--- config.mk ---
export PLATFORM = asap7
export DESIGN_NAME = axi_4_lite_master
export DESIGN_NICKNAME = d
export VERILOG_FILES = /design/src/rtl/cache_pkg.sv /design/src/rtl/axi_4_lite_master.sv
export SDC_FILE = /design/constraint.sdc
export NUM_CORES = 1
export LEC_CHECK = 0
export ABC_AREA = 1
export BUFFER_PORTS_ARGS = -buffer_cell BUFx2_ASAP7_75t_R
export CAP_MARGIN = 30
export CORE_MARGIN = 2
export CORE_UTILIZATION = 51
export CORNER = WC
export CTS_BUF_LIST = BUFx16f_ASAP7_75t_R
export DETAILED_ROUTE_END_ITERATION = 8
export GPL_TIMING_DRIVEN = 0
export MAX_ROUTING_LAYER = M5
export PLACE_DENSITY_LB_ADDON = 0.1
export SYNTH_ARGS = -nofsm -noshare
export SYNTH_HDL_FRONTEND = slang
export SYNTH_SLANG_ARGS = --single-unit
--- constraint.sdc ---
# times in ps, capacitances in fF
create_clock -name aclk_i -period 460 [get_ports aclk_i]
set_input_delay 69 -clock aclk_i [delete_from_list [all_inputs] [get_ports aclk_i]]
set_output_delay 69 -clock aclk_i [all_outputs]
set_load 2 [all_outputs]
--- src/rtl/cache_pkg.sv ---
`default_nettype none
// ============================================================================
// Module      : cache_pkg
// Description : Shared widths, AXI response encoding and AXI master state
//               encoding for the cache memory-side interface.
// Revision    : 1.0 - initial release
// ============================================================================
package cache_pkg;

    localparam int ADDR_WIDTH = 32;
    localparam int DATA_WIDTH = 32;
    localparam int DATA_BYTES = DATA_WIDTH / 8;
    // Request packet {addr, wdata, wstrb, we}; also the request fifo width.
    localparam int FIFO_WIDTH = ADDR_WIDTH + DATA_WIDTH + DATA_BYTES + 1;

    typedef enum logic [1:0] {
        OKAY   = 2'b00,
        EXOKAY = 2'b01,
        SLVERR = 2'b10,
        DECERR = 2'b11
    } axi_resp_t;

    typedef enum logic [2:0] {
        IDLE         = 3'd0,
        WR_ADDR_DATA = 3'd1,
        WR_RESP      = 3'd2,
        RD_ADDR      = 3'd3,
        RD_DATA      = 3'd4,
        RESP         = 3'd5
    } axi_mst_state_t;

    // Both error encodings have bit 1 set; the full compare keeps every
    // response bit in use.
    function automatic logic resp_is_err(input logic [1:0] resp);
        return (axi_resp_t'(resp) == SLVERR) || (axi_resp_t'(resp) == DECERR);
    endfunction

endpackage
`default_nettype wire

--- src/rtl/axi_4_lite_master.sv ---
`default_nettype none
// ============================================================================
// Module      : axi_4_lite_master
// Description : Memory-side AXI4-Lite initiator for the cache. Takes one
//               request packet at a time, issues it as a single AXI4-Lite
//               transaction (AW+W+B or AR+R) and returns read data or a
//               write acknowledge on a valid/ready response port.
// Revision    : 1.0 - initial release
//
// Ports:
//   aclk_i, arst_i           clock, synchronous active-high reset
//   req_data_i/valid/ready   request packet {addr, wdata, wstrb, we}
//   rsp_data/we/err/valid/ready  response to the cache
//   aw*, w*, b*, ar*, r*     AXI4-Lite master channels
// ============================================================================
module axi_4_lite_master #(
    parameter int         ADDR_WIDTH = cache_pkg::ADDR_WIDTH,
    parameter int         DATA_WIDTH = cache_pkg::DATA_WIDTH,
    parameter int         DATA_BYTES = DATA_WIDTH / 8,
    parameter int         PKT_WIDTH  = ADDR_WIDTH + DATA_WIDTH + DATA_BYTES + 1,
    parameter logic [2:0] PROT       = 3'b000
) (
    input  logic                  aclk_i,
    input  logic                  arst_i,
    // cache request port
    input  logic [PKT_WIDTH-1:0]  req_data_i,
    input  logic                  req_valid_i,
    output logic                  req_ready_o,
    // cache response port
    output logic [DATA_WIDTH-1:0] rsp_data_o,
    output logic                  rsp_we_o,
    output logic                  rsp_err_o,
    output logic                  rsp_valid_o,
    input  logic                  rsp_ready_i,
    // AXI write address
    output logic                  awvalid_o,
    input  logic                  awready_i,
    output logic [ADDR_WIDTH-1:0] awaddr_o,
    output logic [2:0]            awprot_o,
    // AXI write data
    output logic                  wvalid_o,
    input  logic                  wready_i,
    output logic [DATA_WIDTH-1:0] wdata_o,
    output logic [DATA_BYTES-1:0] wstrb_o,
    // AXI write response
    input  logic                  bvalid_i,
    input  logic [1:0]            bresp_i,
    output logic                  bready_o,
    // AXI read address
    output logic                  arvalid_o,
    input  logic                  arready_i,
    output logic [ADDR_WIDTH-1:0] araddr_o,
    output logic [2:0]            arprot_o,
    // AXI read data
    input  logic                  rvalid_i,
    input  logic [DATA_WIDTH-1:0] rdata_i,
    input  logic [1:0]            rresp_i,
    output logic                  rready_o
);
    import cache_pkg::*;

    // Packet field positions, LSB first: we, wstrb, wdata, addr.
    localparam int WE_BIT    = 0;
    localparam int STRB_LSB  = 1;
    localparam int WDATA_LSB = STRB_LSB + DATA_BYTES;
    localparam int ADDR_LSB  = WDATA_LSB + DATA_WIDTH;

    axi_mst_state_t          state_q,    state_d;
    logic                    awvalid_q,  awvalid_d;
    logic                    wvalid_q,   wvalid_d;
    logic                    arvalid_q,  arvalid_d;
    logic [ADDR_WIDTH-1:0]   addr_q,     addr_d;
    logic [DATA_WIDTH-1:0]   wdata_q,    wdata_d;
    logic [DATA_BYTES-1:0]   wstrb_q,    wstrb_d;
    logic [DATA_WIDTH-1:0]   rsp_data_q, rsp_data_d;
    logic                    rsp_we_q,   rsp_we_d;
    logic                    rsp_err_q,  rsp_err_d;

    // A channel counts as done once its valid has already dropped, or its
    // handshake completes this cycle.
    logic aw_done;
    logic w_done;
    assign aw_done = !awvalid_q || awready_i;
    assign w_done  = !wvalid_q  || wready_i;

    always_ff @(posedge aclk_i) begin
        if (arst_i) begin
            state_q    <= IDLE;
            awvalid_q  <= 1'b0;
            wvalid_q   <= 1'b0;
            arvalid_q  <= 1'b0;
            addr_q     <= '0;
            wdata_q    <= '0;
            wstrb_q    <= '0;
            rsp_data_q <= '0;
            rsp_we_q   <= 1'b0;
            rsp_err_q  <= 1'b0;
        end else begin
            state_q    <= state_d;
            awvalid_q  <= awvalid_d;
            wvalid_q   <= wvalid_d;
            arvalid_q  <= arvalid_d;
            addr_q     <= addr_d;
            wdata_q    <= wdata_d;
            wstrb_q    <= wstrb_d;
            rsp_data_q <= rsp_data_d;
            rsp_we_q   <= rsp_we_d;
            rsp_err_q  <= rsp_err_d;
        end
    end

    always_comb begin
        state_d    = state_q;
        awvalid_d  = awvalid_q;
        wvalid_d   = wvalid_q;
        arvalid_d  = arvalid_q;
        addr_d     = addr_q;
        wdata_d    = wdata_q;
        wstrb_d    = wstrb_q;
        rsp_data_d = rsp_data_q;
        rsp_we_d   = rsp_we_q;
        rsp_err_d  = rsp_err_q;

        case (state_q)
            IDLE: begin
                if (req_valid_i) begin
                    addr_d  = req_data_i[ADDR_LSB  +: ADDR_WIDTH];
                    wdata_d = req_data_i[WDATA_LSB +: DATA_WIDTH];
                    wstrb_d = req_data_i[STRB_LSB  +: DATA_BYTES];
                    if (req_data_i[WE_BIT]) begin
                        awvalid_d = 1'b1;
                        wvalid_d  = 1'b1;
                        state_d   = WR_ADDR_DATA;
                    end else begin
                        arvalid_d = 1'b1;
                        state_d   = RD_ADDR;
                    end
                end
            end
            WR_ADDR_DATA: begin
                if (awvalid_q && awready_i) begin
                    awvalid_d = 1'b0;
                end
                if (wvalid_q && wready_i) begin
                    wvalid_d = 1'b0;
                end
                if (aw_done && w_done) begin
                    state_d = WR_RESP;
                end
            end
            WR_RESP: begin
                if (bvalid_i) begin
                    rsp_err_d  = resp_is_err(bresp_i);
                    rsp_we_d   = 1'b1;
                    rsp_data_d = '0;
                    state_d    = RESP;
                end
            end
            RD_ADDR: begin
                if (arready_i) begin
                    arvalid_d = 1'b0;
                    state_d   = RD_DATA;
                end
            end
            RD_DATA: begin
                if (rvalid_i) begin
                    rsp_data_d = rdata_i;
                    rsp_err_d  = resp_is_err(rresp_i);
                    rsp_we_d   = 1'b0;
                    state_d    = RESP;
                end
            end
            RESP: begin
                if (rsp_ready_i) begin
                    state_d = IDLE;
                end
            end
            default: begin
                state_d   = IDLE;
                awvalid_d = 1'b0;
                wvalid_d  = 1'b0;
                arvalid_d = 1'b0;
            end
        endcase
    end

    // Ready is gated by reset so the cache never sees a stale accept while
    // the block is being cleared.
    assign req_ready_o = (state_q == IDLE) && !arst_i;

    assign awvalid_o   = awvalid_q;
    assign awaddr_o    = addr_q;
    assign awprot_o    = PROT;
    assign wvalid_o    = wvalid_q;
    assign wdata_o     = wdata_q;
    assign wstrb_o     = wstrb_q;
    assign bready_o    = (state_q == WR_RESP);
    assign arvalid_o   = arvalid_q;
    assign araddr_o    = addr_q;
    assign arprot_o    = PROT;
    assign rready_o    = (state_q == RD_DATA);

    assign rsp_valid_o = (state_q == RESP);
    assign rsp_data_o  = rsp_data_q;
    assign rsp_we_o    = rsp_we_q;
    assign rsp_err_o   = rsp_err_q;

endmodule
`default_nettype wire

==> reports/metrics.yaml, run 1 <==
tns_ps: 0
fmax_mhz: 2300
total_leakage_power_nw: 1610
min_to: "rsp_data_o[23]"
first_iter_violations: 87
max_stage_delay_ps: 90
insertion_delay_ps: 70
clock_path_buffers: 2
switching_share_pct: 34.7
pwr-share-seq_pct: 30.3
synthTopCellsByArea: "DFFHQNx1 (38%), BUFx6f (13%), NAND2x1 (12%)"
crit_chain: "BUFx12f > NAND2x2 > NOR2x2 > NAND2x2 > BUFx12f > BUFx6f > OA211x2 > BUFx6f"
slowest_stage: "DFFHQNx1"
wl_m3_um: 861
maxCapViolCount: 0
holdBufCountCts: 0
crit_type: "reg2reg"
cts_buffers: 9
post-cts-setup-buffer-count: 0
mostFrequentLayoutCells: "BUFx2 (311), INVx1 (117), NAND2x1 (110)"
grt_pass1_wl_um: 3130
wl_um: 2070
reg2reg_from: "state_q[0]"
worstMarginPinSlew_ps: 110
root_buffer: "BUFx16f"
num_vias: 6109
nFillCells: 860
cp_data_arrival_time_ps: 484
final_hold_viol_count: 0
min_from: "rdata_i[23]"
layout-drive-gt1-share_pct: 52.2
synth_comb_area_leader: "buffers and inverters"
stdcell_count: 1034
end_kind: "register"
synthAdderAreaFrac_pct: 0
wl_m4_um: 298
hpwlAfterDp_um: 1730
grt-ovfl-total: 0
core_area_um2: 158
port_buffers: 251
final_util_pct: 68.5
synth_top_area_share_pct: 37.7
cts_tree: "built"
cts.sinks: 108
synth_cells: 670
syn_area_per_cell_um2: 0.125
finalInstanceArea_um2: 108
drc: 0
grt_max_degree: 18
first_pass_iters: 4
synthXorXnorAreaFrac_pct: 0
antennaDiodeCount: 0
rsz0062_at_grt: "false"
cts_resized: 0
r2r_cells: 8
io_pins: 261
slew_headroom_pct: 65.6
start_kind: "register"
combPwrFrac_pct: 52.7
routedWlPerCell_um: 2.00
internal_power_mw: 0.789
final_common_cell: "BUFx2"
place_inst: 1018
cts.htree.levels: 3
ff2ff_setup_slack_ps: 24
worstPathMaxFanout: 10
die-width_um: 16.8
synth_compound_area_share_pct: 20.6
initial_core_util_pct: 52.8
clkTransAtPathRegs_ps: 21
ys_ff_latch: 108
wl_m2_um: 722
dieArea_um2: 282
grt_use_total_pct: 11.4
netlist_area_um2: 83.5
skew_ps: 7.60
finalCriticalPeriod_ps: 436
setup_viol: 0
p_per_area_mw_per_mm2: 11200
ant_nets: 0
post_dp_cell_area_um2: 105
rows: 46
slew_viol_final: 0
seq_area_frac_synth_pct: 37.7
viasPerCell: 5.91
r2r-end: "wdata_o[12]"
status: "finished, final reports clean"
gp_congestion: 0.628
clockPowerShare_pct: 17.0
grt_pass1_vias: 6007
die-height_um: 16.8
syn_to_final_growth_pct: 29.8
synth_cell_types: 25
yosys.area_share.simple_pct: 15.8
vdd_ir_drop_max_mv: 3.56
nets: 1051
min_period_over_period_pct: 94.7
hold_path_depth: 3
hold_path_class: "in2reg"
required_ps: 508
switching_power_mw: 0.420
yosys.area.top_type: "DFFHQNx1"
yosysWarnings: 1
==> power groups by stage <==
stage	clock network (mW)	logic [mW]	registers [mW]
floorplan	0	0.499	0.369
global placement	0	0.637	0.372
detailed placement	0	0.644	0.373
CTS	0.208	0.646	0.367
global route	0.215	0.671	0.370
finish	0.206	0.638	0.366
==> final cells by class <==
type                            instances  area [um^2]  area share, %
Sequential cell                       108         31.5           29.1
Multi-Input combinational cell        297         30.4           28.1
Timing Repair Buffer                  251         18.3           16.9
Buffer                                145         16.4           15.1
Inverter                              119         5.23           4.83
Clock buffer                           10         3.21           2.96
Tap cell                               92         2.68           2.47
Clock inverter                          6        0.452          0.417
Tie cell                                6        0.262          0.242
==> stage by stage <==
step                setup WS (ps)  total power [mW]  hold slack, ps
finish                       24.4              1.21            36.5
global route                 6.05              1.26            34.0
CTS                          19.8              1.22            34.3
detailed placement           18.3              1.02            97.3
global placement             20.8              1.01            96.5
floorplan                    54.6             0.868            83.3
==> sequential cells by signal, indices dropped and copies added (netlist names), 3 cells and up <==
name and cells:
wstrb_o 4, wdata_o 32, state_q 3, rsp_data_o 32, araddr_o 32
==> worst max-delay path by stage <==
stage	from	slack (ps)	end	cells after the start
final	state_q[0]	24	wdata_o[12]	8
after global routing	state_q[0]	6	wdata_o[12]	8
after CTS	state_q[0]	20	wdata_o[11]	8
after detailed placement	state_q[0]	18	wdata_o[10]	8
after global placement	state_q[0]	21	wdata_o[7]	8
after floorplan	state_q[0]	55	wdata_o[10]	8
==> critical path: cells and delay by family, from the launching register on <==
family                 cells  cell delay [ps]
AOI/OAI and AO/OA          1               42
buffers and inverters      4              147
DFF                        1               90
and+or+nand+nor            3              131
==> per-layer routing <==
metal | GRT usage [%] | part of all wire [%]
M7 | - | 0
M6 | - | 0
M5 | 4.63 | 9.0
M4 | 6.03 | 14
M3 | 15.7 | 42
M2 | 16.9 | 35
==> synth_stat cells (all sizes together) <==
| master | number |
|---|---|
| AND2 | 2 |
| AND3 | 2 |
| AO21 | 36 |
| AOI21 | 42 |
| AOI211 | 1 |
| AOI22 | 1 |
| BUF | 145 |
| DFFHQN | 108 |
| INV | 119 |
| NAND2 | 113 |
| NAND3 | 6 |
| NOR2 | 14 |
| NOR3 | 2 |
| OA21 | 2 |
| OA211 | 68 |
| OAI21 | 6 |
| OR2 | 1 |
| OR3 | 1 |
| TIELO | 1 |
==> logic make-up (layout without fill, tap and decap cells) <==
logic type,after synthesis,count (layout)
AOI/OAI and AO/OA,156,156
buffers and inverters,264,531
DFF,108,108
other,1,6
and+or+nand+nor,141,141
Power figures use the tool's default switching activity.
==> run 2, diff against run 1 <==
--- a/config.mk
+++ b/config.mk
@@ -5,11 +5,11 @@
 export SDC_FILE = /design/constraint.sdc
 export NUM_CORES = 1
 export LEC_CHECK = 0
-export ABC_AREA = 1
 export BUFFER_PORTS_ARGS = -buffer_cell BUFx2_ASAP7_75t_R
 export CAP_MARGIN = 30
+export CORE_ASPECT_RATIO = 1.1
 export CORE_MARGIN = 2
-export CORE_UTILIZATION = 51
+export CORE_UTILIZATION = 49
 export CORNER = WC
 export CTS_BUF_LIST = BUFx16f_ASAP7_75t_R
 export DETAILED_ROUTE_END_ITERATION = 8
==> reports/metrics.yaml, run 2 <==
final_common_cell: "BUFx2"  # unchanged
mostFrequentLayoutCells: "BUFx2 (380), INVx1 (113), DFFHQNx1 (108)"  # was BUFx2 (311), INVx1 (117), NAND2x1 (110)
ant_nets: 0  # unchanged
insertion_delay_ps: 67  # was 70 ps
antennaDiodeCount: 0  # unchanged
grt_use_total_pct: 11.9  # was 11.4%
total_leakage_power_nw: 1440  # was 1610 nW
slew_viol_final: 0  # unchanged
nets: 1014  # was 1051
initial_core_util_pct: 50.6  # was 52.8%
finalInstanceArea_um2: 100  # was 108 um^2
io_pins: 261  # unchanged
reg2reg_from: "state_q[1]"  # was state_q[0]
r2r_cells: 8  # unchanged
num_vias: 6195  # was 6109
final_hold_viol_count: 0  # unchanged
vdd_ir_drop_max_mv: 3.53  # was 3.56 mV
routedWlPerCell_um: 2.07  # was 2.00 um
synth_cell_types: 28  # was 25
clkTransAtPathRegs_ps: 18  # was 21 ps
r2r-end: "wdata_o[14]"  # was wdata_o[12]
hpwlAfterDp_um: 1710  # was 1730 um
clock_path_buffers: 2  # unchanged
status: "finished, final reports clean"  # unchanged
tns_ps: 0  # unchanged
cp_data_arrival_time_ps: 364  # was 484 ps
synth_top_flop_cell: "DFFHQNx1"  # unchanged
synthTopCellsByArea: "DFFHQNx1 (42%), BUFx2 (12%), OA211x2 (12%)"  # was DFFHQNx1 (38%), BUFx6f (13%), NAND2x1 (12%)
drc: 0  # unchanged
grt_pass1_wl_um: 3080  # was 3130 um
port_buffers: 251  # unchanged
gp_congestion: 0.629  # was 0.628
grt_pass1_vias: 6010  # was 6007
place_inst: 982  # was 1018
end_kind: "output port"  # was register
synth_top_area_share_pct: 41.8  # was 37.7%
yosys-top-cells-count: "BUFx2 (128), INVx1 (112), DFFHQNx1 (108)"  # was INVx1 (117), NAND2x1 (110), DFFHQNx1 (108)
yosys.area.top_type: "DFFHQNx1"  # unchanged
finalCriticalPeriod_ps: 433  # was 436 ps
worstMarginPinSlew_ps: 100  # was 110 ps
ys_ff_latch: 108  # unchanged
synthArstFlopShare_pct: 0  # unchanged
hold_path_class: "in2reg"  # unchanged
crit_type: "reg2out"  # was reg2reg
cts_buffers: 9  # unchanged
viasPerCell: 6.20  # was 5.91
seq_area_frac_synth_pct: 41.8  # was 37.7%
synth_cells: 632  # was 670
cts.htree.levels: 3  # unchanged
slew_headroom_pct: 68.7  # was 65.6%
fmax_mhz: 2310  # was 2300 MHz
rsz0062_at_grt: "false"  # unchanged
critPathLaunch: "state_q[2]"  # was state_q[0]
syn_area_per_cell_um2: 0.119  # was 0.125 um^2
grt-ovfl-total: 0  # unchanged
ff2ff_setup_slack_ps: 41  # was 24 ps
skew_ps: 6.03  # was 7.60 ps
setup_viol: 0  # unchanged
power.total_mw: 1.15  # was 1.21 mW
first_iter_violations: 143  # was 87
grt_max_degree: 17  # was 18
holdWs_ps: 63.5  # was 36.5 ps
stdcell_count: 999  # was 1034
cts.sinks: 108  # unchanged
die-height_um: 17  # was 16.8 um
cts_tree: "built"  # unchanged
worstPathMaxFanout: 10  # unchanged
yosysWarnings: 1  # unchanged
synthMostInstantiatedCell: "BUFx2"  # was INVx1
start_kind: "register"  # unchanged
core_area_um2: 149  # was 158 um^2
endpoint: "rready_o"  # was wdata_o[12]
syn_to_final_growth_pct: 33.4  # was 29.8%
rows: 47  # was 46
netlist_area_um2: 75.3  # was 83.5 um^2
p_per_area_mw_per_mm2: 11400  # was 11200 mW/mm^2
min_period_over_period_pct: 94.1  # was 94.7%
post_dp_cell_area_um2: 96.5  # was 105 um^2
wl_um: 2070  # about the same
first_pass_iters: 3  # was 4
die-width_um: 15.8  # was 16.8 um
required_ps: 391  # was 508 ps
dieArea_um2: 269  # was 282 um^2
maxCapViolCount: 0  # unchanged
root_buffer: "BUFx16f"  # unchanged
layout-drive-gt1-share_pct: 60.6  # was 52.2%
run 2: cell count changes in the layout (fill, tap and decap cells not counted), sizes merged, moves of 6 or more:
cell   delta
AO32     +32
NOR2      -7
NAND2   -107
OA211     +7
AO21     +41
AND2     +31
BUF      +14
INV       -6
AOI21    -41
run 2: cell type report:
class | instances | area (um^2)
sequential | 108 | 31.5
tap | 94 | 2.74
fill | 834 | 48.3
clock inverter | 5 | 0.277
multi-input combinational | 252 | 26.2
clock buffer | 11 | 3.53
buffer | 157 | 12.6
tie | 6 | 0.262
timing repair buffer | 252 | 18.4
inverter | 114 | 5.02
run 2: repair_timing:
action	4_1_cts	5_1_grt
setup buffers	0	1
endpoints found under the setup margin	0	1
gates resized for setup	0	0
hold buffers	0	0
run 2: layer usage:
layer	wire length, um	up-vias	GRT usage [%]
M1	-	2507	-
M4	277	158	5.52
M6	0	0	-
M7	0	-	-
M3	853	407	16.5
M2	705	3123	17.6
M5	233	0	5.52
run 2: logic make-up after synthesis:
family                 share of synthesized area, %
buffers and inverters                          23.4
AOI/OAI and AO/OA                              27.7
DFF                                            41.8
and+or+nand+nor                                7.01
other                                        0.0581
run 2: power by group:
part | switching (mW) | internal (mW) | leakage [nW]
Combinational | 0.278 | 0.320 | 1070
Clock | 0.0812 | 0.130 | 81.0
Sequential | 0.0170 | 0.322 | 290
run 2: through the flow:
step	utilization [%]	setup slack, ps
2_1_floorplan	-	71.2
3_5_place_dp	64.9	38.5
6_report	67.5	27.1
5_1_grt	67.5	17.0
4_1_cts	67.5	7.60
3_3_place_gp	64.9	40.7
run 2: how the worst min path moves through the flow:
| stage | startpoint | endpoint | cells past startpoint |
|---|---|---|---|
| global route | rdata_i[18] | rsp_data_o[18] | 3 |
| global placement | arvalid_o | arvalid_o | 2 |
| CTS | rdata_i[8] | rsp_data_o[8] | 3 |
| finish | rdata_i[8] | rsp_data_o[8] | 3 |
| floorplan | bvalid_i | rsp_we_o | 2 |
| detailed placement | arvalid_o | arvalid_o | 2 |
run 2: critical path, cell delays in order, from the launching register on:
cell and delay, ps:
DFFHQNx1 94, BUFx12f 42, NOR2x1 54, BUFx2 65
BUFx2 42
